Note: the PDK is modified. The flow below ran on ASAP7 with modified .lib files, in which the cells' delays, pin capacitances and power were randomly rescaled. The results are therefore not those of the original ASAP7. The other PDK files (.lef, .gds, wire RC) are unchanged.

<file path="config.mk">
export PLATFORM = asap7
export DESIGN_NAME = coord_scan_ctrl_flat
export DESIGN_NICKNAME = d
export VERILOG_FILES = /design/src/rtl/coord_scan_ctrl_if.sv /design/src/rtl/coord_scan_ctrl.sv /design/src/flat_wrapper.sv
export SDC_FILE = /design/constraint.sdc
export NUM_CORES = 1
export LEC_CHECK = 0
export ABC_AREA = 1
export ABC_CLOCK_PERIOD_IN_PS = 671
export BUFFER_PORTS_ARGS = -buffer_cell BUFx2_ASAP7_75t_R
export CAP_MARGIN = 10
export CORE_MARGIN = 1.5
export CORE_UTILIZATION = 45
export CORNER = WC
export CTS_CLUSTER_DIAMETER = 25
export DETAILED_ROUTE_END_ITERATION = 10
export PLACE_DENSITY = 0.66
export SYNTH_ARGS = -nofsm -noshare
export SYNTH_HDL_FRONTEND = slang
export SYNTH_SLANG_ARGS = --single-unit
export WC_NLDM_LIB_FILES = /design/modified/asap7sc7p5t_AO_RVT_SS_nldm_211120.lib /design/modified/asap7sc7p5t_INVBUF_RVT_SS_nldm_220122.lib /design/modified/asap7sc7p5t_OA_RVT_SS_nldm_211120.lib /design/modified/asap7sc7p5t_SIMPLE_RVT_SS_nldm_211120.lib /design/modified/asap7sc7p5t_SEQ_RVT_SS_nldm_220123.lib
</file>
<file path="constraint.sdc">
# times in ps, capacitances in fF
create_clock -name CLK -period 671 [get_ports CLK]
set_input_delay 67.1 -clock CLK [delete_from_list [all_inputs] [get_ports CLK]]
set_output_delay 67.1 -clock CLK [all_outputs]
set_load 2 [all_outputs]
</file>
<file path="src/rtl/coord_scan_ctrl_if.sv">
// -----------------------------------------------------------------------------
// coord_scan_ctrl_if
// Bundle of the control, coordinate-write and presentation signals of the
// block-scan controller.
//
//   slave  modport : the controller (coord_scan_ctrl)
//   master modport : whoever drives the scan request and consumes coordinates
//
// Signals
//   START, ABORT          scan request / cancel
//   BASE_X, BASE_Y        block origin, 8-bit two's complement
//   BLK_W, BLK_H          block width-1 / height-1 (CNT_W bits)
//   X_WE, Y_WE            write enables for the external coordinate registers
//   X_DATA, Y_DATA        data for those registers, 8-bit two's complement
//   COORD_VALID, LAST     registers hold the current position / final position
//   COORD_READY           downstream acceptance
//   BUSY, DONE            scan in progress / one-cycle completion pulse
//
// Handshake: a position is transferred on every rising CLK edge where
// COORD_VALID and COORD_READY are both 1. Once COORD_VALID is raised it stays
// high, with X_DATA/Y_DATA/LAST unchanged, until that edge (ABORT and reset
// excepted). COORD_READY may change freely and has no effect while
// COORD_VALID is 0.
// -----------------------------------------------------------------------------
interface coord_scan_ctrl_if #(
    parameter int CNT_W = 4
);
    logic             START;
    logic             ABORT;
    logic [7:0]       BASE_X;
    logic [7:0]       BASE_Y;
    logic [CNT_W-1:0] BLK_W;
    logic [CNT_W-1:0] BLK_H;
    logic             X_WE;
    logic             Y_WE;
    logic [7:0]       X_DATA;
    logic [7:0]       Y_DATA;
    logic             COORD_VALID;
    logic             COORD_READY;
    logic             LAST;
    logic             BUSY;
    logic             DONE;

    modport slave (
        input  START, ABORT, BASE_X, BASE_Y, BLK_W, BLK_H, COORD_READY,
        output X_WE, Y_WE, X_DATA, Y_DATA, COORD_VALID, LAST, BUSY, DONE
    );

    modport master (
        output START, ABORT, BASE_X, BASE_Y, BLK_W, BLK_H, COORD_READY,
        input  X_WE, Y_WE, X_DATA, Y_DATA, COORD_VALID, LAST, BUSY, DONE
    );
endinterface

</file>
<file path="src/rtl/coord_scan_ctrl.sv">
// -----------------------------------------------------------------------------
// coord_scan_ctrl
// Raster-scans a (BLK_W+1) x (BLK_H+1) block starting at (BASE_X, BASE_Y).
// For every position it writes X (and Y on the first position and each row
// change) into external coordinate registers, then presents the position
// with COORD_VALID until the downstream interpolator accepts it.
//
// Ports
//   CLK          clock, rising edge
//   RST_ASYNC_N  asynchronous active-low reset
//   bus          coord_scan_ctrl_if.slave (see interface for signal list)
//   state_dbg_o  current FSM state (IDLE=0, WRITE=1, PRESENT=2, FINISH=3)
//
// All outputs are registers. Coordinates wrap modulo 256.
// -----------------------------------------------------------------------------
module coord_scan_ctrl #(
    parameter int CNT_W = 4
) (
    input  logic             CLK,
    input  logic             RST_ASYNC_N,
    coord_scan_ctrl_if.slave bus,
    output logic [1:0]       state_dbg_o
);
    typedef enum logic [1:0] {
        IDLE    = 2'd0,
        WRITE   = 2'd1,
        PRESENT = 2'd2,
        FINISH  = 2'd3
    } state_t;

    state_t           state_q;
    logic [7:0]       base_x_q, base_y_q;
    logic [CNT_W-1:0] blk_w_q, blk_h_q;
    logic [CNT_W-1:0] col_q, row_q;
    logic             x_we_q, y_we_q;
    logic [7:0]       x_data_q, y_data_q;
    logic             valid_q, last_q, busy_q, done_q;

    logic [CNT_W-1:0] col_inc_d, row_inc_d;
    logic             last_pos_d;

    assign col_inc_d  = col_q + CNT_W'(1);
    assign row_inc_d  = row_q + CNT_W'(1);
    assign last_pos_d = (col_q == blk_w_q) && (row_q == blk_h_q);

    // 8-bit two's-complement add, wraps modulo 256.
    function automatic logic [7:0] add8(input logic [7:0] base, input logic [CNT_W-1:0] ofs);
        return base + 8'(ofs);
    endfunction

    always_ff @(posedge CLK or negedge RST_ASYNC_N) begin
        if (!RST_ASYNC_N) begin
            state_q  <= IDLE;
            base_x_q <= '0;
            base_y_q <= '0;
            blk_w_q  <= '0;
            blk_h_q  <= '0;
            col_q    <= '0;
            row_q    <= '0;
            x_we_q   <= 1'b0;
            y_we_q   <= 1'b0;
            x_data_q <= '0;
            y_data_q <= '0;
            valid_q  <= 1'b0;
            last_q   <= 1'b0;
            busy_q   <= 1'b0;
            done_q   <= 1'b0;
        end else if (bus.ABORT) begin
            // Abort wins over START and over a pending handshake.
            state_q <= IDLE;
            x_we_q  <= 1'b0;
            y_we_q  <= 1'b0;
            valid_q <= 1'b0;
            last_q  <= 1'b0;
            busy_q  <= 1'b0;
            done_q  <= 1'b0;
        end else begin
            case (state_q)
                IDLE: begin
                    if (bus.START) begin
                        base_x_q <= bus.BASE_X;
                        base_y_q <= bus.BASE_Y;
                        blk_w_q  <= bus.BLK_W;
                        blk_h_q  <= bus.BLK_H;
                        col_q    <= '0;
                        row_q    <= '0;
                        // First position: both registers written, offset 0.
                        x_we_q   <= 1'b1;
                        y_we_q   <= 1'b1;
                        x_data_q <= bus.BASE_X;
                        y_data_q <= bus.BASE_Y;
                        busy_q   <= 1'b1;
                        state_q  <= WRITE;
                    end
                end
                WRITE: begin
                    x_we_q  <= 1'b0;
                    y_we_q  <= 1'b0;
                    valid_q <= 1'b1;
                    last_q  <= last_pos_d;
                    state_q <= PRESENT;
                end
                PRESENT: begin
                    if (bus.COORD_READY) begin
                        valid_q <= 1'b0;
                        last_q  <= 1'b0;
                        if (col_q < blk_w_q) begin
                            col_q    <= col_inc_d;
                            x_we_q   <= 1'b1;
                            x_data_q <= add8(base_x_q, col_inc_d);
                            state_q  <= WRITE;
                        end else if (row_q < blk_h_q) begin
                            col_q    <= '0;
                            row_q    <= row_inc_d;
                            x_we_q   <= 1'b1;
                            y_we_q   <= 1'b1;
                            x_data_q <= base_x_q;
                            y_data_q <= add8(base_y_q, row_inc_d);
                            state_q  <= WRITE;
                        end else begin
                            done_q  <= 1'b1;
                            state_q <= FINISH;
                        end
                    end
                end
                FINISH: begin
                    done_q  <= 1'b0;
                    busy_q  <= 1'b0;
                    state_q <= IDLE;
                end
                default: state_q <= IDLE;
            endcase
        end
    end

    assign bus.X_WE        = x_we_q;
    assign bus.Y_WE        = y_we_q;
    assign bus.X_DATA      = x_data_q;
    assign bus.Y_DATA      = y_data_q;
    assign bus.COORD_VALID = valid_q;
    assign bus.LAST        = last_q;
    assign bus.BUSY        = busy_q;
    assign bus.DONE        = done_q;
    assign state_dbg_o     = state_q;
endmodule

</file>
<file path="src/flat_wrapper.sv">
// flat-port wrapper written by rule: the top's interface ports become plain ports
module coord_scan_ctrl_flat 
#(
    parameter int CNT_W = 4
)
  (CLK, RST_ASYNC_N, state_dbg_o, bus_START, bus_ABORT, bus_BASE_X, bus_BASE_Y, bus_BLK_W, bus_BLK_H, bus_COORD_READY, bus_X_WE, bus_Y_WE, bus_X_DATA, bus_Y_DATA, bus_COORD_VALID, bus_LAST, bus_BUSY, bus_DONE);
  coord_scan_ctrl_if #(.CNT_W(CNT_W)) bus_i ();
  input  logic CLK;
  input  logic RST_ASYNC_N;
  output logic [1:0] state_dbg_o;
  input wire logic [$bits(bus_i.START)-1:0] bus_START;
  input wire logic [$bits(bus_i.ABORT)-1:0] bus_ABORT;
  input wire logic [$bits(bus_i.BASE_X)-1:0] bus_BASE_X;
  input wire logic [$bits(bus_i.BASE_Y)-1:0] bus_BASE_Y;
  input wire logic [$bits(bus_i.BLK_W)-1:0] bus_BLK_W;
  input wire logic [$bits(bus_i.BLK_H)-1:0] bus_BLK_H;
  input wire logic [$bits(bus_i.COORD_READY)-1:0] bus_COORD_READY;
  output wire logic [$bits(bus_i.X_WE)-1:0] bus_X_WE;
  output wire logic [$bits(bus_i.Y_WE)-1:0] bus_Y_WE;
  output wire logic [$bits(bus_i.X_DATA)-1:0] bus_X_DATA;
  output wire logic [$bits(bus_i.Y_DATA)-1:0] bus_Y_DATA;
  output wire logic [$bits(bus_i.COORD_VALID)-1:0] bus_COORD_VALID;
  output wire logic [$bits(bus_i.LAST)-1:0] bus_LAST;
  output wire logic [$bits(bus_i.BUSY)-1:0] bus_BUSY;
  output wire logic [$bits(bus_i.DONE)-1:0] bus_DONE;
  assign bus_i.START = bus_START;
  assign bus_i.ABORT = bus_ABORT;
  assign bus_i.BASE_X = bus_BASE_X;
  assign bus_i.BASE_Y = bus_BASE_Y;
  assign bus_i.BLK_W = bus_BLK_W;
  assign bus_i.BLK_H = bus_BLK_H;
  assign bus_i.COORD_READY = bus_COORD_READY;
  assign bus_X_WE = bus_i.X_WE;
  assign bus_Y_WE = bus_i.Y_WE;
  assign bus_X_DATA = bus_i.X_DATA;
  assign bus_Y_DATA = bus_i.Y_DATA;
  assign bus_COORD_VALID = bus_i.COORD_VALID;
  assign bus_LAST = bus_i.LAST;
  assign bus_BUSY = bus_i.BUSY;
  assign bus_DONE = bus_i.DONE;
  coord_scan_ctrl #(.CNT_W(CNT_W)) u_core (.CLK(CLK), .RST_ASYNC_N(RST_ASYNC_N), .bus(bus_i), .state_dbg_o(state_dbg_o));
endmodule
</file>
<file path="asap7_excerpts/config.mk">
# From asap7/config.mk (excerpt)
# A value set with ?= is a default, which the design's own settings replace.
export DONT_USE_CELLS          = *x1p*_ASAP7* *xp*_ASAP7*
export DONT_USE_CELLS          += SDF* ICG*
export IO_PLACER_H             ?= M4
export IO_PLACER_V             ?= M5
export MIN_ROUTING_LAYER       ?= M2
export MIN_CLK_ROUTING_LAYER   ?= M4
export MAX_ROUTING_LAYER       ?= M7
</file>
<file path="asap7_excerpts/tech.lef">
# From asap7/lef/asap7_tech_1x_201209.lef (excerpt)
LAYER M1
  TYPE ROUTING ;
  DIRECTION VERTICAL ;
  PITCH 0.036 ;
  WIDTH 0.018 ;
END M1
LAYER M2
  TYPE ROUTING ;
  DIRECTION HORIZONTAL ;
  WIDTH 0.018 ;
  PITCH 0.045 0.036 ;
END M2
LAYER M3
  TYPE ROUTING ;
  DIRECTION VERTICAL ;
  PITCH 0.036 ;
  WIDTH 0.018 ;
END M3
LAYER M4
  TYPE ROUTING ;
  DIRECTION HORIZONTAL ;
  PITCH 0.048 ;
  WIDTH 0.024 ;
END M4
LAYER M5
  TYPE ROUTING ;
  DIRECTION VERTICAL ;
  PITCH 0.048 ;
  WIDTH 0.024 ;
END M5
LAYER M6
  TYPE ROUTING ;
  DIRECTION HORIZONTAL ;
  PITCH 0.064 ;
  WIDTH 0.032 ;
END M6
LAYER M7
  TYPE ROUTING ;
  DIRECTION VERTICAL ;
  PITCH 0.064 ;
  WIDTH 0.032 ;
  TYPE ROUTING ;
  DIRECTION VERTICAL ;
END M7
# From asap7/lef/asap7sc7p5t_28_R_1x_220121a.lef (excerpt)
SITE asap7sc7p5t
  CLASS CORE ;
  SIZE 0.054 BY 0.270 ;
END asap7sc7p5t
</file>
<file path="asap7_excerpts/setRC.tcl">
# From asap7/setRC.tcl (excerpt)
# Resistance in kohm and capacitance in fF, per um of wire. Final timing uses extracted values instead.
set_layer_rc -layer M2 -resistance 4.62311E-02 -capacitance 1.84542E-01
set_layer_rc -layer M3 -resistance 3.63251E-02 -capacitance 1.53955E-01
set_layer_rc -layer M4 -resistance 2.03083E-02 -capacitance 1.89434E-01
set_layer_rc -layer M5 -resistance 1.93005E-02 -capacitance 1.71593E-01
set_layer_rc -layer M6 -resistance 1.18619E-02 -capacitance 1.76146E-01
set_layer_rc -layer M7 -resistance 1.25311E-02 -capacitance 1.47030E-01
set_wire_rc -signal -resistance 3.23151E-02 -capacitance 1.73323E-01
set_wire_rc -clock -resistance 5.13971E-02 -capacitance 1.44549E-01
</file>
<file path="asap7_excerpts/modified/cells.lib">
/* Modified .lib (not the original ASAP7 values) */
/* An excerpt, not the whole library; the values are the modified ones that the flow read. It holds,
   for a selection of cell families, the type with the most instances after synthesis of the first
   run. It also covers part of the worst setup path after layout of the first run. Some of that
   path's arcs have their delay table, with only the index points near the path's slews and loads.
   Where several tables fit an arc's edges, the slowest sets its delay; tables that set no delay on
   this path are left out. The other tables are samples, cut to their first index points. All files
   have the units and conditions of the first. Everything else is left out. */
/* /design/modified/asap7sc7p5t_AO_RVT_SS_nldm_211120.lib (modified) */
library (asap7sc7p5t_AO_RVT_SS_nldm_211120) {
  delay_model : table_lookup;
  capacitive_load_unit (1,ff);
  leakage_power_unit : "1pW";
  time_unit : "1ps";
  voltage_unit : "1V";
  nom_voltage : 0.63;
  lu_table_template (delay_template_7x7_x1) {
    variable_1 : input_net_transition;
    variable_2 : total_output_net_capacitance;
  }
  power_lut_template (power_template_7x7_x1) {
    variable_1 : input_transition_time;
    variable_2 : total_output_net_capacitance;
  }
  cell (AO21x1_ASAP7_75t_R) {
    area : 0.08748;
    leakage_power () {
      value : 1579.61;
    }
    pin (Y) {
      direction : output;
      function : "(A1 * A2) + (B)";
      timing () {
        related_pin : "B";
        timing_sense : positive_unate;
        timing_type : combinational;
        when : "(!A1 * A2)";
        cell_fall (delay_template_7x7_x1) {
          index_1 ("10, 20");
          index_2 ("11.52, 23.04");
          values ( \
            "48.2238, 78.8931", \
            "49.5268, 80.1988" \
          );
        }
      }
      internal_power () {
        related_pin : "B";
        when : "(!A1 * !A2)";
        rise_power (power_template_7x7_x1) {
          index_1 ("5, 10, 20");
          index_2 ("0.72, 1.44, 2.88");
          values ( \
            "0.163483, 0.168846, 0.172945", \
            "0.158748, 0.164318, 0.168804", \
            "0.150041, 0.15497, 0.160551" \
          );
        }
      }
    }
    pin (A1) {
      direction : input;
      capacitance : 0.591682;
    }
    pin (A2) {
      direction : input;
      capacitance : 0.60749;
    }
    pin (B) {
      direction : input;
      capacitance : 0.608512;
    }
  }
}
/* /design/modified/asap7sc7p5t_INVBUF_RVT_SS_nldm_220122.lib (modified) */
library (asap7sc7p5t_INVBUF_RVT_SS_nldm_211120) {
  lu_table_template (delay_template_7x7_x1) {
    variable_1 : input_net_transition;
    variable_2 : total_output_net_capacitance;
  }
  cell (BUFx2_ASAP7_75t_R) {
    area : 0.0729;
    leakage_power () {
      value : 2074.49;
    }
    pin (Y) {
      direction : output;
      function : "A";
      timing () {
        related_pin : "A";
        timing_sense : positive_unate;
        timing_type : combinational;
        cell_rise (delay_template_7x7_x1) {
          index_1 ("5, 10, 20");
          index_2 ("1.44, 2.88");
          values ( \
            "14.6443, 17.8229", \
            "15.7825, 18.9754", \
            "17.9382, 21.1022" \
          );
        }
      }
    }
    pin (A) {
      direction : input;
      capacitance : 0.471045;
    }
  }
  cell (INVx1_ASAP7_75t_R) {
    area : 0.04374;
    leakage_power () {
      value : 678.872;
    }
    pin (Y) {
      direction : output;
      function : "!A";
    }
    pin (A) {
      direction : input;
      capacitance : 0.572978;
    }
  }
  cell (INVx3_ASAP7_75t_R) {
    area : 0.0729;
    pin (Y) {
      direction : output;
      function : "!A";
      timing () {
        related_pin : "A";
        timing_sense : negative_unate;
        timing_type : combinational;
        cell_fall (delay_template_7x7_x1) {
          index_1 ("80, 160");
          index_2 ("11.52, 23.04, 46.08");
          values ( \
            "33.4545, 47.24, 72.0887", \
            "46.2024, 65.162, 93.0121" \
          );
        }
      }
    }
    pin (A) {
      direction : input;
      capacitance : 1.62575;
    }
  }
}
/* /design/modified/asap7sc7p5t_OA_RVT_SS_nldm_211120.lib (modified) */
library (asap7sc7p5t_OA_RVT_SS_nldm_211120) {
  lu_table_template (delay_template_7x7_x1) {
    variable_1 : input_net_transition;
    variable_2 : total_output_net_capacitance;
  }
  cell (OAI21x1_ASAP7_75t_R) {
    area : 0.11664;
    leakage_power () {
      value : 2596.53;
    }
    pin (Y) {
      direction : output;
      function : "(!A1 * !A2) + (!B)";
    }
    pin (A1) {
      direction : input;
      capacitance : 0.925416;
    }
    pin (A2) {
      direction : input;
      capacitance : 0.78693;
    }
    pin (B) {
      direction : input;
      capacitance : 1.0508;
    }
  }
  cell (OAI22x1_ASAP7_75t_R) {
    area : 0.1458;
    pin (Y) {
      direction : output;
      function : "(!A1 * !A2) + (!B1 * !B2)";
      timing () {
        related_pin : "A2";
        timing_sense : negative_unate;
        timing_type : combinational;
        when : "(!A1 * B1 * !B2)";
        cell_rise (delay_template_7x7_x1) {
          index_1 ("10, 20, 40");
          index_2 ("0.72, 1.44");
          values ( \
            "9.41769, 12.1925", \
            "11.0529, 13.7734", \
            "13.9908, 17.2456" \
          );
        }
      }
    }
    pin (A1) {
      direction : input;
      capacitance : 0.887736;
    }
    pin (A2) {
      direction : input;
      capacitance : 1.01231;
    }
    pin (B1) {
      direction : input;
      capacitance : 0.810157;
    }
    pin (B2) {
      direction : input;
      capacitance : 0.934623;
    }
  }
}
/* /design/modified/asap7sc7p5t_SIMPLE_RVT_SS_nldm_211120.lib (modified) */
library (asap7sc7p5t_SIMPLE_RVT_SS_nldm_211120) {
  lu_table_template (delay_template_7x7_x1) {
    variable_1 : input_net_transition;
    variable_2 : total_output_net_capacitance;
  }
  power_lut_template (power_template_7x7_x1) {
    variable_1 : input_transition_time;
    variable_2 : total_output_net_capacitance;
  }
  cell (AND3x1_ASAP7_75t_R) {
    area : 0.08748;
    leakage_power () {
      value : 1326.86;
    }
    pin (Y) {
      direction : output;
      function : "(A * B * C)";
      timing () {
        related_pin : "A";
        timing_sense : positive_unate;
        timing_type : combinational;
        cell_rise (delay_template_7x7_x1) {
          index_1 ("5, 10, 20");
          index_2 ("1.44, 2.88, 5.76, 11.52");
          values ( \
            "30.2177, 38.2865, 53.2728, 82.5321", \
            "31.1554, 39.2472, 54.2097, 83.4548", \
            "33.3811, 41.4673, 56.4572, 85.7016" \
          );
        }
      }
    }
    pin (A) {
      direction : input;
      capacitance : 0.455394;
    }
    pin (B) {
      direction : input;
      capacitance : 0.42424;
    }
    pin (C) {
      direction : input;
      capacitance : 0.423585;
    }
  }
  cell (FAx1_ASAP7_75t_R) {
    area : 0.20412;
    leakage_power () {
      value : 2701.63;
    }
    pin (CON) {
      direction : output;
      function : "(!A * !B) + (!A * !CI) + (!B * !CI)";
      timing () {
        related_pin : "A";
        timing_sense : negative_unate;
        timing_type : combinational;
        cell_rise (delay_template_7x7_x1) {
          index_1 ("5, 10");
          index_2 ("0.72, 1.44, 2.88");
          values ( \
            "20.3169, 26.8164, 39.7064", \
            "21.5037, 28.0231, 40.9439" \
          );
        }
      }
    }
    pin (SN) {
      direction : output;
      function : "(A * B * !CI) + (A * !B * CI) + (!A * B * CI) + (!A * !B * !CI)";
    }
    pin (A) {
      direction : input;
      capacitance : 1.34514;
    }
    pin (B) {
      direction : input;
      capacitance : 1.47182;
    }
    pin (CI) {
      direction : input;
      capacitance : 1.11688;
    }
  }
  cell (NAND2x1_ASAP7_75t_R) {
    area : 0.08748;
    leakage_power () {
      value : 795.522;
    }
    pin (Y) {
      direction : output;
      function : "(!A) + (!B)";
    }
    pin (A) {
      direction : input;
      capacitance : 0.980393;
    }
    pin (B) {
      direction : input;
      capacitance : 0.979911;
    }
  }
  cell (NAND2x2_ASAP7_75t_R) {
    area : 0.1458;
    pin (Y) {
      direction : output;
      function : "(!A) + (!B)";
      timing () {
        related_pin : "B";
        timing_sense : negative_unate;
        timing_type : combinational;
        cell_rise (delay_template_7x7_x1) {
          index_1 ("20, 40, 80");
          index_2 ("1.44, 2.88, 5.76, 11.52, 23.04, 46.08");
          values ( \
            "14.1651, 17.9968, 25.6766, 40.6291, 70.2368, 129.291", \
            "18.615, 23.662, 31.5878, 46.4559, 76.0319, 135.12", \
            "24.8238, 31.6014, 42.277, 58.46, 87.9024, 147.133" \
          );
        }
      }
    }
    pin (A) {
      direction : input;
      capacitance : 1.89869;
    }
    pin (B) {
      direction : input;
      capacitance : 2.02561;
    }
  }
  cell (NOR2x1_ASAP7_75t_R) {
    area : 0.08748;
    leakage_power () {
      value : 865.619;
    }
    pin (Y) {
      direction : output;
      function : "(!A * !B)";
      timing () {
        related_pin : "A";
        timing_sense : negative_unate;
        timing_type : combinational;
        cell_rise (delay_template_7x7_x1) {
          index_1 ("5, 10");
          index_2 ("0.72, 1.44, 2.88");
          values ( \
            "10.598, 14.132, 21.1231", \
            "11.8384, 15.3987, 22.4184" \
          );
        }
      }
      internal_power () {
        related_pin : "B";
        rise_power (power_template_7x7_x1) {
          index_1 ("5, 10, 20");
          index_2 ("0.72, 1.44, 2.88");
          values ( \
            "0.265013, 0.26887, 0.270988", \
            "0.257908, 0.262534, 0.266404", \
            "0.252176, 0.255939, 0.261717" \
          );
        }
      }
    }
    pin (A) {
      direction : input;
      capacitance : 1.09064;
    }
    pin (B) {
      direction : input;
      capacitance : 1.10856;
    }
  }
  cell (OR2x2_ASAP7_75t_R) {
    area : 0.08748;
    leakage_power () {
      value : 1612.38;
    }
    pin (Y) {
      direction : output;
      function : "(A) + (B)";
      timing () {
        related_pin : "A";
        timing_sense : positive_unate;
        timing_type : combinational;
        cell_rise (delay_template_7x7_x1) {
          index_1 ("5, 10");
          index_2 ("1.44, 2.88, 5.76");
          values ( \
            "26.2397, 31.577, 41.2373", \
            "28.1338, 33.4662, 43.1568" \
          );
        }
      }
    }
    pin (A) {
      direction : input;
      capacitance : 0.487225;
    }
    pin (B) {
      direction : input;
      capacitance : 0.501426;
    }
  }
  cell (TIEHIx1_ASAP7_75t_R) {
    area : 0.04374;
    leakage_power () {
      value : 1.28651;
    }
    pin (H) {
      direction : output;
      function : "1";
    }
  }
  cell (XNOR2x2_ASAP7_75t_R) {
    area : 0.16038;
    leakage_power () {
      value : 3214.36;
    }
    pin (Y) {
      direction : output;
      function : "(A * B) + (!A * !B)";
      timing () {
        related_pin : "A";
        timing_sense : positive_unate;
        timing_type : combinational;
        when : "B";
        cell_rise (delay_template_7x7_x1) {
          index_1 ("5, 10, 20");
          index_2 ("1.44, 2.88");
          values ( \
            "30.6146, 36.2645", \
            "31.8851, 37.5371", \
            "34.3892, 40.0308" \
          );
        }
      }
    }
    pin (A) {
      direction : input;
      capacitance : 0.929257;
    }
    pin (B) {
      direction : input;
      capacitance : 0.884555;
    }
  }
}
/* /design/modified/asap7sc7p5t_SEQ_RVT_SS_nldm_220123.lib (modified) */
library (asap7sc7p5t_SEQ_RVT_SS_nldm_220123) {
  lu_table_template (delay_template_7x7) {
    variable_1 : input_net_transition;
    variable_2 : total_output_net_capacitance;
  }
  power_lut_template (passive_power_template_7x1) {
    variable_1 : input_transition_time;
  }
  cell (DFFASRHQNx1_ASAP7_75t_R) {
    area : 0.37908;
    leakage_power () {
      value : 2843.12;
    }
    pin (QN) {
      direction : output;
      function : "IQN";
      timing () {
        related_pin : "CLK";
        timing_sense : non_unate;
        timing_type : rising_edge;
        cell_rise (delay_template_7x7) {
          index_1 ("20, 40");
          index_2 ("2.88, 5.76, 11.52");
          values ( \
            "56.4328, 68.7054, 90.0411", \
            "60.2382, 72.5153, 93.885" \
          );
        }
      }
    }
    pin (CLK) {
      direction : input;
      capacitance : 0.507759;
      internal_power () {
        when : "(!D * !RESETN * !SETN * !QN)";
        rise_power (passive_power_template_7x1) {
          index_1 ("5, 10");
          values ( \
            "0.23774, 0.23598" \
          );
        }
      }
    }
    pin (D) {
      direction : input;
      capacitance : 0.617539;
    }
    pin (RESETN) {
      direction : input;
      capacitance : 0.823709;
    }
    pin (SETN) {
      direction : input;
      capacitance : 1.2009;
    }
    ff (IQN,IQNN) {
      clear : "!SETN";
      clocked_on : "CLK";
      next_state : "!D";
      preset : "!RESETN";
    }
  }
}
</file>
(results with the modified .lib)
**The excerpt's cells in the synthesized netlist of the first run**

Instances and area:

| cell type | count | area of all instances (sq um) |
|---|---|---|
| INVx1 | 62 | 2.712 |
| DFFASRHQNx1 | 56 | 21.228 |
| AO21x1 | 56 | 4.899 |
| NOR2x1 | 42 | 3.674 |
| NAND2x1 | 26 | 2.274 |
| OAI21x1 | 23 | 2.683 |
| AND3x1 | 13 | 1.137 |
| BUFx2 | 13 | 0.948 |
| OAI22x1 | 10 | 1.458 |
| FAx1 | 4 | 0.816 |
| XNOR2x2 | 3 | 0.481 |
| OR2x2 | 3 | 0.262 |
| NAND2x2 | 2 | 0.292 |
| INVx3 | 2 | 0.146 |
| TIEHIx1 | 1 | 0.044 |
| types not in the excerpt (21) | 66 | 8.106 |
| all cells | 382 | 51.161 |

**Cell delays on the worst setup path of the routed design of the first run**

Extracted parasitics: loads include the wires, and delays are computed at the effective capacitance, not at the whole load.

- Path type: register -> register
- Launch clock arrival: 51.1 ps

Arc by arc:

| cell type | timing arc | transitions | input wire delay (ps) | input transition (ps) | output load (fF) | cell delay (ps) | output arrival (ps) |
|---|---|---|---|---|---|---|---|
| DFFASRHQNx1 | CLK to QN | rise to rise | 0.0 | 32.0 | 2.89 | 58.7 | 109.8 |
| INVx1 | A to Y | rise to fall | 0.1 | 34.6 | 8.68 | 37.9 | 147.9 |
| NAND2x2 | B to Y | fall to rise | 1.3 | 65.1 | 21.85 | 78.8 | 227.9 |
| INVx3 | A to Y | rise to fall | 2.4 | 140.8 | 16.25 | 49.1 | 279.5 |
| NAND2x2 | B to Y | fall to rise | 2.9 | 62.2 | 1.87 | 23.8 | 306.1 |
| OAI21x1 | B to Y | rise to fall | 0.1 | 26.2 | 3.06 | 16.1 | 322.4 |
| INVx2 | A to Y | fall to rise | 0.2 | 21.8 | 1.08 | 9.1 | 331.7 |
| AND3x1 | A to Y | rise to rise | 0.0 | 9.3 | 4.73 | 48.6 | 380.3 |
| INVx2 | A to Y | rise to fall | 0.3 | 61.8 | 1.33 | 13.2 | 393.8 |
| AO21x1 | B to Y | fall to fall | 0.1 | 13.8 | 19.05 | 65.1 | 459.0 |
| INVx3 | A to Y | fall to rise | 4.6 | 118.9 | 7.55 | 35.3 | 498.9 |
| OAI21x1 | B to Y | rise to fall | 1.2 | 46.0 | 1.17 | 14.0 | 514.1 |
| OAI22x1 | A2 to Y | fall to rise | 0.1 | 15.4 | 0.68 | 10.1 | 524.3 |

- Arrival time: 524.4 ps
- Required time: 705.1 ps
- Path slack: 180.8 ps

(results with the modified .lib)
==> run_summary.xml, run 1 <==
<?xml version="1.0" encoding="UTF-8"?>
<metrics>
  <group name="setup_path">
    <metric name="cp_max_fo" unit="">22</metric>
    <metric name="worstPathRequired" unit="ps">705</metric>
    <metric name="category_of_the_worst_setup_path_capture_point" unit="">register</metric>
    <metric name="timing.rr.start" unit="">u_core.state_dbg_o[1]</metric>
    <metric name="critical_path_buf_inv_count" unit="">5</metric>
    <metric name="cp_slowest_cell" unit="">NAND2x2_ASAP7_75t_R</metric>
    <metric name="timing.critical_path.max_delay_family" unit="">simple AND/OR/NAND/NOR gates</metric>
    <metric name="cpPeakStageDelay" unit="ps">79</metric>
    <metric name="path_cells" unit="">INVx1 -&gt; NAND2x2 -&gt; INVx3 -&gt; NAND2x2 -&gt; OAI21x1 -&gt; INVx2 -&gt; AND3x1 -&gt; INVx2 -&gt; AO21x1 -&gt; INVx3 -&gt; OAI21x1 -&gt; OAI22x1</metric>
    <metric name="register_to_register_path_depth" unit="">12</metric>
    <metric name="startpoint_type" unit="">register</metric>
    <metric name="crit_type" unit="">reg -&gt; reg</metric>
    <metric name="reg2reg_to" unit="">u_core.bus.X_DATA[6]</metric>
    <metric name="worst-endpoint-arrival" unit="ps">524</metric>
    <metric name="ff2ff_setup_slack" unit="ps">181</metric>
  </group>
  <group name="die">
    <metric name="row_count" unit="">39</metric>
    <metric name="io_pins" unit="">53</metric>
    <metric name="chipHeight" unit="um">13.7</metric>
    <metric name="initial_core_util" unit="%">45.7</metric>
    <metric name="die-area" unit="um2">187</metric>
    <metric name="dieWidth" unit="um">13.7</metric>
    <metric name="floorplan.core_area" unit="um2">112</metric>
  </group>
  <group name="clock_network">
    <metric name="cts_hold_buffers" unit="">0</metric>
    <metric name="cts_repair_resize_count" unit="">0</metric>
    <metric name="postCtsSetupRepairBufs" unit="">0</metric>
    <metric name="cts.reportedPaths.clkPinSlew" unit="ps">33</metric>
    <metric name="cts_sinks" unit="">56</metric>
    <metric name="library_cell_used_as_clock_root_buffer" unit="">BUFx4_ASAP7_75t_R</metric>
    <metric name="clkLatencyLatePin" unit="ps">53</metric>
    <metric name="buffer_depth_of_the_longest_clock_path" unit="">2</metric>
    <metric name="tritoncts" unit="">done</metric>
    <metric name="cts_buffers" unit="">5</metric>
    <metric name="ctsHtreeMaxLevel" unit="">2</metric>
  </group>
  <group name="route">
    <metric name="wl_m2" unit="um">387</metric>
    <metric name="num_vias" unit="">3454</metric>
    <metric name="antenna_left" unit="">0</metric>
    <metric name="wire_per_inst" unit="um">1.69</metric>
    <metric name="m3_wirelength" unit="um">449</metric>
    <metric name="detailedRoute.firstPassIterationCount" unit="">2</metric>
    <metric name="totalWireLength" unit="um">948</metric>
    <metric name="m4_wirelength" unit="um">77</metric>
    <metric name="final_routed_drc_violation_total" unit="">0</metric>
    <metric name="route.detailed.vias_per_inst" unit="">6.17</metric>
    <metric name="detailedRoute.firstIterationViolations" unit="">80</metric>
  </group>
  <group name="logic_synthesis">
    <metric name="syn-mean-instance-area" unit="um2">0.134</metric>
    <metric name="yosys.area.top_type_share" unit="%">41.5</metric>
    <metric name="synth.distinct_cells" unit="">36</metric>
    <metric name="synth.top_cells.by_count" unit="">62 x INVx1_ASAP7_75t_R, 56 x AO21x1_ASAP7_75t_R, 56 x DFFASRHQNx1_ASAP7_75t_R</metric>
    <metric name="synth_warnings" unit="">1</metric>
    <metric name="postSynth.topFlopCell" unit="">DFFASRHQNx1_ASAP7_75t_R</metric>
    <metric name="synth-seq-area-share" unit="%">41.5</metric>
    <metric name="yosys.cell_count.top_type" unit="">INVx1_ASAP7_75t_R</metric>
    <metric name="cells_after_synthesis" unit="">382</metric>
    <metric name="synth.area.top_cells" unit="">DFFASRHQNx1_ASAP7_75t_R 41%, AO21x1_ASAP7_75t_R 9.6%, NOR2x1_ASAP7_75t_R 7.2%, INVx1_ASAP7_75t_R 5.3%, OAI21x1_ASAP7_75t_R 5.2%</metric>
    <metric name="synth_area_leader_cell" unit="">DFFASRHQNx1_ASAP7_75t_R</metric>
    <metric name="postSynthRegisterBits" unit="">56</metric>
    <metric name="synthArstFlopShare" unit="%">100</metric>
    <metric name="synthesis.area" unit="um2">51.2</metric>
  </group>
  <group name="power">
    <metric name="cell_internal_pwr" unit="mW">0.189</metric>
    <metric name="power.density_cell_area" unit="mW/mm2">4930</metric>
    <metric name="power.share.combinational" unit="%">44.3</metric>
    <metric name="power.leakage" unit="nW">495</metric>
    <metric name="power.ir.vdd_worst" unit="mV">2.03</metric>
    <metric name="netSwitchingPower" unit="mW">0.101</metric>
    <metric name="p_seq_share" unit="%">39.9</metric>
    <metric name="power.share.switching" unit="%">34.7</metric>
    <metric name="post-layout-total-power" unit="mW">0.290</metric>
    <metric name="pwr-share-clk" unit="%">15.8</metric>
  </group>
  <group name="layout">
    <metric name="finalNetCount" unit="">514</metric>
    <metric name="utilization_of_the_core_after_routing" unit="%">52.6</metric>
    <metric name="proportion_of_layout_cells_with_a_drive_suffix_above_1" unit="%">21.8</metric>
    <metric name="final_cell_area" unit="um2">58.9</metric>
    <metric name="antenna-diode-count" unit="">0</metric>
    <metric name="multiInputGateArea" unit="um2">25.0</metric>
    <metric name="area_growth" unit="%">15.1</metric>
    <metric name="fillers" unit="">675</metric>
    <metric name="ff_latch_area" unit="um2">21.2</metric>
  </group>
  <group name="placed_design">
    <metric name="place_hpwl" unit="um">729</metric>
    <metric name="port_buffers" unit="">52</metric>
    <metric name="cell_area_reported_after_detailed_placement" unit="um2">58.1</metric>
    <metric name="replace_congestion" unit="">0.543</metric>
  </group>
  <group name="sta">
    <metric name="fin_skew" unit="ps">5.63</metric>
    <metric name="grt_setup_unrepaired" unit="">false</metric>
    <metric name="totalNegativeSetupSlack" unit="ps">0</metric>
    <metric name="final-setup-viol-count" unit="">0</metric>
    <metric name="drv_slew" unit="">0</metric>
    <metric name="worst_slew_pin_slew" unit="ps">187</metric>
    <metric name="clock.fmax" unit="MHz">2040</metric>
    <metric name="period_minus_slack" unit="ps">490</metric>
    <metric name="hold_violations" unit="">0</metric>
    <metric name="final_min_period_over_clock_period" unit="%">73.1</metric>
    <metric name="timing.max_slew.rel_slack" unit="%">41.6</metric>
  </group>
  <group name="hold_path">
    <metric name="hp-class" unit="">in -&gt; reg</metric>
    <metric name="hold_path.startpoint" unit="">bus_BLK_H[0]</metric>
    <metric name="worst_hold_path.endpoint" unit="">u_core.blk_h_q[0]</metric>
    <metric name="min_path_cells" unit="">2</metric>
  </group>
  <group name="global_routing">
    <metric name="grt_use_m3" unit="%">12.5</metric>
    <metric name="globalRouteOverflowTotal" unit="">0</metric>
    <metric name="first_global_vias" unit="">3365</metric>
    <metric name="grt_start_max_net_pins" unit="">57</metric>
    <metric name="globalRouteTotalUtil" unit="%">6.47</metric>
    <metric name="grt_first_pass_wirelength" unit="mm">1.57</metric>
    <metric name="top_usage_layer" unit="">M2</metric>
    <metric name="use_m2" unit="%">15.1</metric>
    <metric name="global_route.usage.m4" unit="%">2.11</metric>
  </group>
  <group name="flow_run">
    <metric name="drv_cap" unit="">0</metric>
  </group>
  <group name="outcome">
    <metric name="outcome" unit="">completed</metric>
  </group>
</metrics>
[metal layers]
metal / part of all wire, % / vias to the layer above
M5: 3.6 / 0
M2: 41 / 1910
M6: 0 / 0
M4: 8.1 / 29
M1: - / 1367
M7: 0 / -
M3: 47 / 148
[cells in the final DEF, fill, tap and decap left out, types with 2 or more instances in the layout]
cell type,netlist,layout
NOR2x1_ASAP7_75t_R,42,42
AO21x1_ASAP7_75t_R,56,56
INVx3_ASAP7_75t_R,2,4
INVx1_ASAP7_75t_R,62,62
FAx1_ASAP7_75t_R,4,4
BUFx4_ASAP7_75t_R,0,5
DFFASRHQNx1_ASAP7_75t_R,56,56
OA211x2_ASAP7_75t_R,2,2
OAI22x1_ASAP7_75t_R,10,10
XOR2x2_ASAP7_75t_R,3,3
AND2x2_ASAP7_75t_R,5,5
BUFx3_ASAP7_75t_R,0,3
OA21x2_ASAP7_75t_R,10,10
XNOR2x2_ASAP7_75t_R,3,3
INVx2_ASAP7_75t_R,4,4
NOR3x1_ASAP7_75t_R,2,2
NAND2x1_ASAP7_75t_R,26,26
BUFx2_ASAP7_75t_R,13,52
TIEHIx1_ASAP7_75t_R,1,56
OAI21x1_ASAP7_75t_R,23,23
AO21x2_ASAP7_75t_R,3,3
AOI21x1_ASAP7_75t_R,15,15
AND3x1_ASAP7_75t_R,13,13
NAND2x2_ASAP7_75t_R,2,2
AOI22x1_ASAP7_75t_R,4,4
NAND3x1_ASAP7_75t_R,2,2
AOI211x1_ASAP7_75t_R,2,2
OR2x2_ASAP7_75t_R,3,3
AO22x2_ASAP7_75t_R,2,2
[final cells by class]
class	count	share of cell area, %
timing repair buffer	55	6.88
tap	78	3.86
inverter	68	5.25
clock inverter	2	0.248
clock buffer	6	1.11
tie	56	4.16
multi-input combinational	239	42.5
sequential	56	36.0
[sequential cells by signal, summed over array words and instances (netlist names)]
signal / cells
u_core.base_y_q: 8
u_core.bus.X_DATA: 8
u_core.blk_h_q: 4
u_core.bus.X_WE: 1
u_core.blk_w_q: 4
u_core.bus.Y_WE: 1
u_core.col_q: 4
u_core.row_q: 4
u_core.bus.LAST: 1
u_core.base_x_q: 8
u_core.bus.BUSY: 1
u_core.state_dbg_o: 2
u_core.bus.Y_DATA: 8
u_core.bus.COORD_VALID: 1
u_core.bus.DONE: 1
[logic make-up after synthesis]
kind of cell / count (synthesis) / synth area share (%)
fa+ha+maj: 5 / 1.85
buf+inv: 86 / 9.55
compound gates: 129 / 27.0
xor+xnor: 6 / 1.88
simple gates: 99 / 18.1
flops: 56 / 41.5
other cells: 1 / 0.0855
[worst max-delay path by stage]
stage | start | endpoint | slack [ps] | cells after the start
after CTS | u_core.state_dbg_o[1] | u_core.bus.X_DATA[6] | 182 | 12
after floorplan | u_core.col_q[0] | u_core.bus.X_DATA[3] | 344 | 11
after detailed placement | u_core.state_dbg_o[1] | u_core.bus.X_DATA[6] | 184 | 12
final | u_core.state_dbg_o[1] | u_core.bus.X_DATA[6] | 181 | 12
after global routing | u_core.state_dbg_o[1] | u_core.bus.X_DATA[6] | 152 | 12
after global placement | u_core.state_dbg_o[1] | u_core.bus.X_DATA[6] | 201 | 12
[power by group through the flow]
stage | Sequential (mW) | Combinational, mW | Clock [mW]
3_3_place_gp | 0.118 | 0.129 | 0
5_1_grt | 0.117 | 0.135 | 0.0485
4_1_cts | 0.116 | 0.130 | 0.0465
6_report | 0.116 | 0.129 | 0.0458
3_5_place_dp | 0.118 | 0.130 | 0
2_1_floorplan | 0.113 | 0.112 | 0
[stage by stage]
step | setup slack, ps | cells | hold slack (ps)
detailed placement | 184 | 552 | 42.6
CTS | 182 | 560 | 29.0
global placement | 201 | 552 | 43.2
global route | 152 | 560 | 26.5
finish | 181 | 560 | 29.6
floorplan | 344 | 437 | 40.9
No activity file was read; power rests on OpenSTA's default activity.
==> inputs of run 2 (changes only) <==
ABC_AREA = 0   (was 1)
ABC_CLOCK_PERIOD_IN_PS = 445   (was 671)
PLACE_DENSITY = 0.69   (was 0.66)
clock period = 445 ps   (was 671 ps; I/O delays follow)
(results with the modified .lib)
==> run_summary.xml, run 2 <==
<?xml version="1.0" encoding="UTF-8"?>
<metrics>
  <group name="route">
    <metric name="final_routed_drc_violation_total" unit="">0</metric>
    <metric name="wire_per_inst" unit="um">1.76</metric>
    <metric name="antenna_left" unit="">0</metric>
    <metric name="route.detailed.vias_per_inst" unit="">6.48</metric>
    <metric name="detailedRoute.firstPassIterationCount" unit="">4</metric>
    <metric name="detailedRoute.firstIterationViolations" unit="">72</metric>
    <metric name="totalWireLength" unit="um">978</metric>
    <metric name="num_vias" unit="">3604</metric>
  </group>
  <group name="setup_path">
    <metric name="category_of_the_worst_setup_path_capture_point" unit="">register</metric>
    <metric name="cpPeakStageDelay" unit="ps">78</metric>
    <metric name="path_cells" unit="">XNOR2x2 -&gt; FAx1 -&gt; INVx1 -&gt; FAx1 -&gt; XNOR2x2 -&gt; XNOR2x2 -&gt; AO21x1 -&gt; AND3x1 -&gt; AO21x1</metric>
    <metric name="worst-endpoint-arrival" unit="ps">436</metric>
    <metric name="cp_max_fo" unit="">9</metric>
    <metric name="startpoint_type" unit="">register</metric>
    <metric name="crit_type" unit="">reg -&gt; reg</metric>
    <metric name="crit_path_frequent_cell" unit="">XNOR2x2_ASAP7_75t_R</metric>
    <metric name="cp_slowest_cell" unit="">DFFASRHQNx1_ASAP7_75t_R</metric>
    <metric name="worstPathRequired" unit="ps">482</metric>
  </group>
  <group name="logic_synthesis">
    <metric name="yosys.cell_count.top_type" unit="">DFFASRHQNx1_ASAP7_75t_R</metric>
    <metric name="postSynth.topFlopCell" unit="">DFFASRHQNx1_ASAP7_75t_R</metric>
    <metric name="synth_warnings" unit="">1</metric>
    <metric name="synthesis.area" unit="um2">51.0</metric>
    <metric name="postSynthRegisterBits" unit="">56</metric>
    <metric name="yosys.area.top_type_share" unit="%">41.6</metric>
    <metric name="synth_area_leader_cell" unit="">DFFASRHQNx1_ASAP7_75t_R</metric>
    <metric name="synthArstFlopShare" unit="%">100</metric>
    <metric name="synth.top_cells.by_count" unit="">56 x DFFASRHQNx1_ASAP7_75t_R, 55 x AO21x1_ASAP7_75t_R, 48 x INVx1_ASAP7_75t_R</metric>
    <metric name="synth.area.top_cells" unit="">DFFASRHQNx1_ASAP7_75t_R 42%, AO21x1_ASAP7_75t_R 9.4%, NOR2x1_ASAP7_75t_R 5.0%, XNOR2x2_ASAP7_75t_R 4.4%, INVx1_ASAP7_75t_R 4.1%</metric>
    <metric name="synth.distinct_cells" unit="">38</metric>
    <metric name="syn-mean-instance-area" unit="um2">0.141</metric>
    <metric name="synth-seq-area-share" unit="%">41.6</metric>
    <metric name="cells_after_synthesis" unit="">362</metric>
  </group>
  <group name="die">
    <metric name="floorplan.core_area" unit="um2">109</metric>
    <metric name="initial_core_util" unit="%">47.0</metric>
    <metric name="dieWidth" unit="um">13.6</metric>
    <metric name="die-area" unit="um2">186</metric>
    <metric name="row_count" unit="">38</metric>
    <metric name="io_pins" unit="">53</metric>
    <metric name="chipHeight" unit="um">13.6</metric>
  </group>
  <group name="power">
    <metric name="post-layout-total-power" unit="mW">0.462</metric>
    <metric name="power.leakage" unit="nW">528</metric>
    <metric name="power.density_cell_area" unit="mW/mm2">7640</metric>
    <metric name="power.ir.vdd_worst" unit="mV">3.47</metric>
  </group>
  <group name="sta">
    <metric name="min_hold_slack" unit="ps">2.78</metric>
    <metric name="final-setup-viol-count" unit="">0</metric>
    <metric name="hold_violations" unit="">0</metric>
    <metric name="timing.max_slew.rel_slack" unit="%">16.7</metric>
    <metric name="fin_skew" unit="ps">8.23</metric>
    <metric name="totalNegativeSetupSlack" unit="ps">0</metric>
    <metric name="grt_setup_unrepaired" unit="">false</metric>
    <metric name="final_min_period_over_clock_period" unit="%">89.6</metric>
    <metric name="drv_slew" unit="">0</metric>
    <metric name="period_minus_slack" unit="ps">399</metric>
    <metric name="clock.fmax" unit="MHz">2510</metric>
    <metric name="worst_slew_pin_slew" unit="ps">266</metric>
  </group>
  <group name="global_routing">
    <metric name="first_global_vias" unit="">3117</metric>
    <metric name="grt_start_max_net_pins" unit="">57</metric>
    <metric name="globalRouteOverflowTotal" unit="">0</metric>
    <metric name="grt_first_pass_wirelength" unit="mm">1.52</metric>
    <metric name="globalRouteTotalUtil" unit="%">6.33</metric>
  </group>
  <group name="clock_network">
    <metric name="postCtsSetupRepairBufs" unit="">0</metric>
    <metric name="clkLatencyLatePin" unit="ps">55</metric>
    <metric name="cts_buffers" unit="">5</metric>
    <metric name="library_cell_used_as_clock_root_buffer" unit="">BUFx2_ASAP7_75t_R</metric>
    <metric name="buffer_depth_of_the_longest_clock_path" unit="">2</metric>
    <metric name="cts_sinks" unit="">56</metric>
    <metric name="cts.reportedPaths.clkPinSlew" unit="ps">53</metric>
    <metric name="ctsHtreeMaxLevel" unit="">2</metric>
    <metric name="tritoncts" unit="">done</metric>
    <metric name="cts_repair_resize_count" unit="">0</metric>
  </group>
  <group name="placed_design">
    <metric name="place_hpwl" unit="um">713</metric>
    <metric name="cell_area_reported_after_detailed_placement" unit="um2">58.1</metric>
    <metric name="replace_congestion" unit="">0.516</metric>
    <metric name="port_buffers" unit="">52</metric>
  </group>
  <group name="layout">
    <metric name="area_growth" unit="%">18.5</metric>
    <metric name="antenna-diode-count" unit="">0</metric>
    <metric name="final_cell_mix" unit="">76 x BUFx2_ASAP7_75t_R, 56 x DFFASRHQNx1_ASAP7_75t_R, 56 x TIEHIx1_ASAP7_75t_R</metric>
    <metric name="final_cell_area" unit="um2">60.5</metric>
    <metric name="proportion_of_layout_cells_with_a_drive_suffix_above_1" unit="%">33.3</metric>
    <metric name="finalNetCount" unit="">512</metric>
    <metric name="utilization_of_the_core_after_routing" unit="%">55.7</metric>
    <metric name="layout.cells.most_common" unit="">BUFx2_ASAP7_75t_R</metric>
  </group>
  <group name="hold_path">
    <metric name="hp-class" unit="">in -&gt; reg</metric>
  </group>
  <group name="outcome">
    <metric name="outcome" unit="">completed</metric>
  </group>
  <group name="flow_run">
    <metric name="drv_cap" unit="">0</metric>
  </group>
</metrics>
## run 2: changes by cell type in the layout (fill, tap and decap cells not counted), sizes merged, moves of 6 or more
cell	before	now
OR3	1	7
OA211	2	13
OAI22	10	1
INV	70	50
AND2	5	12
NAND2	28	15
NOR2	43	29
XNOR2	3	20
BUF	61	86
AND4	0	6
AOI21	15	8
OAI21	23	7
## run 2: through the flow
step / std cells / setup slack, ps
2_1_floorplan: 417 / 83.0
5_1_grt: 556 / 37.0
3_5_place_dp: 529 / 55.3
6_report: 556 / 46.3
3_3_place_gp: 529 / 61.5
4_1_cts: 541 / 46.2
## run 2: metal layers
metal | up-vias | share of wire, % | track usage, % | wire (um)
M7 | - | 0 | 0 | 0
M6 | 0 | 0 | 0 | 0
M5 | 0 | 3.9 | 2.18 | 38
M4 | 42 | 8.9 | 1.52 | 87
M3 | 202 | 47 | 12.1 | 461
M2 | 1998 | 40 | 15.2 | 390
M1 | 1362 | - | - | -
## run 2: report_power, final
group / total (mW) / internal, mW / switching, mW
clock network: 0.0793 / 0.0381 / 0.0411
registers: 0.167 / 0.142 / 0.0247
logic: 0.216 / 0.139 / 0.0765
## run 2: repair_timing
action | in CTS | in global routing
endpoints found under the hold margin | 4 | 15
endpoints found under the setup margin | 0 | 0
hold buffers | 4 | 15
## run 2: layout make-up
class | instances | area, um2
fill | 588 | 48.1
multi-input combinational | 232 | 25.6
sequential | 56 | 21.2
timing repair buffer | 79 | 5.88
tie | 56 | 2.45
tap | 76 | 2.22
inverter | 49 | 2.16
clock buffer | 7 | 0.904
clock inverter | 1 | 0.0729
## run 2: cells by family after synthesis
logic type,share of synthesized area (%)
other cells,0.0857
compound gates,24.1
flops,41.6
fa+ha+maj,2.37
buf+inv,8.17
xor+xnor,7.09
simple gates,16.5
## run 2: worst paths after layout
check                                      from              endpoint  slack, ps  cells past startpoint
max                             u_core.row_q[0]  u_core.bus.Y_DATA[3]         46                      9
min                               bus_BASE_Y[3]    u_core.base_y_q[3]          3                      2
max reg2reg                     u_core.row_q[0]  u_core.bus.Y_DATA[3]         46                      9
min reg2reg                u_core.bus.Y_DATA[6]  u_core.bus.Y_DATA[6]         44                      1
max in group asynchronous           RST_ASYNC_N    u_core.base_x_q[3]        334                      1
min in group asynchronous           RST_ASYNC_N    u_core.base_y_q[4]         49                      1
## run 2: critical path, delay by kind of cell (launching register included)
| kind | cells | cell delay (ps) |
|---|---|---|
| xor gates and xnor gates | 3 | 162 |
| adders and majority gates | 2 | 68 |
| DFF | 1 | 78 |
| buffers and inverters | 1 | 19 |
| AOI/OAI and AO/OA | 2 | 27 |
| and+or+nand+nor | 1 | 27 |
==> inputs of run 3 (changes only) <==
REMOVE_ABC_BUFFERS = 1   (was default)
(results with the modified .lib)
==> run_summary.xml, run 3 (synthesis gave the netlist of run 2 again) <==
<?xml version="1.0" encoding="UTF-8"?>
<metrics>
  <group name="sta">
    <metric name="worst_slew_pin_slew" unit="ps">191</metric>
    <metric name="grt_setup_unrepaired" unit="">false</metric>
    <metric name="totalNegativeSetupSlack" unit="ps">0</metric>
    <metric name="drv_slew" unit="">0</metric>
    <metric name="final_min_period_over_clock_period" unit="%">88.6</metric>
    <metric name="final-setup-viol-count" unit="">0</metric>
    <metric name="clock.fmax" unit="MHz">2540</metric>
    <metric name="period_minus_slack" unit="ps">394</metric>
    <metric name="timing.max_slew.rel_slack" unit="%">40.2</metric>
    <metric name="hold_violations" unit="">0</metric>
    <metric name="fin_skew" unit="ps">7.08</metric>
  </group>
  <group name="clock_network">
    <metric name="cts_sinks" unit="">56</metric>
    <metric name="ctsHtreeMaxLevel" unit="">2</metric>
    <metric name="library_cell_used_as_clock_root_buffer" unit="">BUFx2_ASAP7_75t_R</metric>
    <metric name="postCtsSetupRepairBufs" unit="">0</metric>
    <metric name="buffer_depth_of_the_longest_clock_path" unit="">2</metric>
    <metric name="clkLatencyLatePin" unit="ps">55</metric>
    <metric name="cts_buffers" unit="">5</metric>
    <metric name="cts_repair_resize_count" unit="">0</metric>
    <metric name="cts.reportedPaths.clkPinSlew" unit="ps">51</metric>
    <metric name="tritoncts" unit="">done</metric>
  </group>
  <group name="placed_design">
    <metric name="place_hpwl" unit="um">716</metric>
    <metric name="replace_congestion" unit="">0.519</metric>
    <metric name="cell_area_reported_after_detailed_placement" unit="um2">58.1</metric>
    <metric name="port_buffers" unit="">52</metric>
  </group>
  <group name="setup_path">
    <metric name="crit_type" unit="">reg -&gt; reg</metric>
    <metric name="startpoint_type" unit="">register</metric>
    <metric name="cp_max_fo" unit="">9</metric>
    <metric name="category_of_the_worst_setup_path_capture_point" unit="">register</metric>
    <metric name="worst-endpoint-arrival" unit="ps">434</metric>
    <metric name="worstPathRequired" unit="ps">485</metric>
  </group>
  <group name="route">
    <metric name="num_vias" unit="">3511</metric>
    <metric name="totalWireLength" unit="um">979</metric>
    <metric name="wire_per_inst" unit="um">1.75</metric>
    <metric name="detailedRoute.firstIterationViolations" unit="">121</metric>
    <metric name="detailedRoute.firstPassIterationCount" unit="">3</metric>
    <metric name="m4_wirelength" unit="um">78</metric>
    <metric name="antenna_left" unit="">0</metric>
    <metric name="route.detailed.vias_per_inst" unit="">6.26</metric>
    <metric name="final_routed_drc_violation_total" unit="">0</metric>
    <metric name="wl_m2" unit="um">412</metric>
    <metric name="m3_wirelength" unit="um">450</metric>
  </group>
  <group name="power">
    <metric name="post-layout-total-power" unit="mW">0.461</metric>
    <metric name="p_seq_share" unit="%">36.2</metric>
    <metric name="pwr-share-clk" unit="%">17.2</metric>
    <metric name="netSwitchingPower" unit="mW">0.142</metric>
    <metric name="power.leakage" unit="nW">532</metric>
    <metric name="power.density_cell_area" unit="mW/mm2">7580</metric>
    <metric name="power.ir.vdd_worst" unit="mV">2.98</metric>
    <metric name="power.share.combinational" unit="%">46.7</metric>
    <metric name="cell_internal_pwr" unit="mW">0.319</metric>
    <metric name="power.share.switching" unit="%">30.7</metric>
  </group>
  <group name="die">
    <metric name="io_pins" unit="">53</metric>
    <metric name="chipHeight" unit="um">13.6</metric>
    <metric name="die-area" unit="um2">186</metric>
    <metric name="initial_core_util" unit="%">47.0</metric>
    <metric name="dieWidth" unit="um">13.6</metric>
    <metric name="row_count" unit="">38</metric>
    <metric name="floorplan.core_area" unit="um2">109</metric>
  </group>
  <group name="layout">
    <metric name="antenna-diode-count" unit="">0</metric>
    <metric name="final_cell_area" unit="um2">60.8</metric>
    <metric name="final_cell_mix" unit="">81 x BUFx2_ASAP7_75t_R, 56 x DFFASRHQNx1_ASAP7_75t_R, 56 x TIEHIx1_ASAP7_75t_R</metric>
    <metric name="fillers" unit="">614</metric>
    <metric name="area_growth" unit="%">19.3</metric>
    <metric name="finalNetCount" unit="">517</metric>
    <metric name="utilization_of_the_core_after_routing" unit="%">56.0</metric>
    <metric name="proportion_of_layout_cells_with_a_drive_suffix_above_1" unit="%">34.0</metric>
    <metric name="layout.cells.most_common" unit="">BUFx2_ASAP7_75t_R</metric>
  </group>
  <group name="hold_path">
    <metric name="hp-class" unit="">in -&gt; reg</metric>
  </group>
  <group name="global_routing">
    <metric name="globalRouteOverflowTotal" unit="">0</metric>
    <metric name="first_global_vias" unit="">3161</metric>
    <metric name="globalRouteTotalUtil" unit="%">6.45</metric>
    <metric name="grt_start_max_net_pins" unit="">40</metric>
    <metric name="grt_first_pass_wirelength" unit="mm">1.56</metric>
  </group>
  <group name="outcome">
    <metric name="outcome" unit="">completed</metric>
  </group>
  <group name="flow_run">
    <metric name="drv_cap" unit="">0</metric>
  </group>
</metrics>
==> run 3: final cells by class <==
class	instances	area, um2	area share, %
Tap cell	76	2.22	3.64
Tie cell	56	2.45	4.03
Timing Repair Buffer	84	6.24	10.3
Inverter	49	2.16	3.55
Multi-Input combinational cell	232	25.6	42.0
Sequential cell	56	21.2	34.9
Clock buffer	7	0.904	1.49
Clock inverter	1	0.0729	0.120
==> run 3: per-stage QoR <==
| step | hold slack [ps] | setup WS (ps) | cells |
|---|---|---|---|
| after floorplan | 29.0 | 31.7 | 393 |
| after global placement | 44.4 | 60.8 | 529 |
| after detailed placement | 44.6 | 55.7 | 529 |
| after CTS | 0.0336 | 46.8 | 543 |
| after global routing | 0.838 | 35.6 | 561 |
| final | 5.76 | 50.8 | 561 |
==> run 3: power groups by stage <==
stage | Combinational (mW) | Sequential (mW) | Clock, mW
after floorplan | 0.178 | 0.168 | 0
after global placement | 0.211 | 0.170 | 0
after detailed placement | 0.213 | 0.170 | 0
after CTS | 0.214 | 0.167 | 0.0804
after global routing | 0.224 | 0.169 | 0.0836
final | 0.215 | 0.167 | 0.0792
==> run 3: metal layers <==
metal	vias to the layer above	track usage, %	part of all wire, %
M7	-	0	0
M6	0	0	0
M5	0	2.09	3.8
M4	35	1.82	8.0
M3	153	12.2	46
M2	1953	15.5	42
M1	1370	-	-
==> run 3: critical path, cell delays in order (launching register included) <==
cell and delay, ps:
DFFASRHQNx1_ASAP7_75t_R 77, XNOR2x2_ASAP7_75t_R 65, FAx1_ASAP7_75t_R 42, INVx1_ASAP7_75t_R 19, FAx1_ASAP7_75t_R 25, XNOR2x2_ASAP7_75t_R 57
XNOR2x2_ASAP7_75t_R 40, AO21x1_ASAP7_75t_R 14, AND3x1_ASAP7_75t_R 27, AO21x1_ASAP7_75t_R 13
==> run 3: worst paths after layout <==
check / startpoint / to / slack [ps] / depth (start not counted)
max: u_core.row_q[0] / u_core.bus.Y_DATA[3] / 51 / 9
min: bus_BASE_X[5] / u_core.base_x_q[5] / 6 / 2
max reg2reg: u_core.row_q[0] / u_core.bus.Y_DATA[3] / 51 / 9
min reg2reg: u_core.bus.Y_DATA[6] / u_core.bus.Y_DATA[6] / 43 / 1
max in group asynchronous: RST_ASYNC_N / u_core.base_x_q[4] / 327 / 2
min in group asynchronous: RST_ASYNC_N / u_core.base_y_q[1] / 28 / 1
==> run 3: repair_timing <==
| action | CTS | global route |
|---|---|---|
| hold buffers | 6 | 18 |
| endpoints found under the hold margin | 6 | 18 |
| setup endpoints to repair | 0 | 0 |
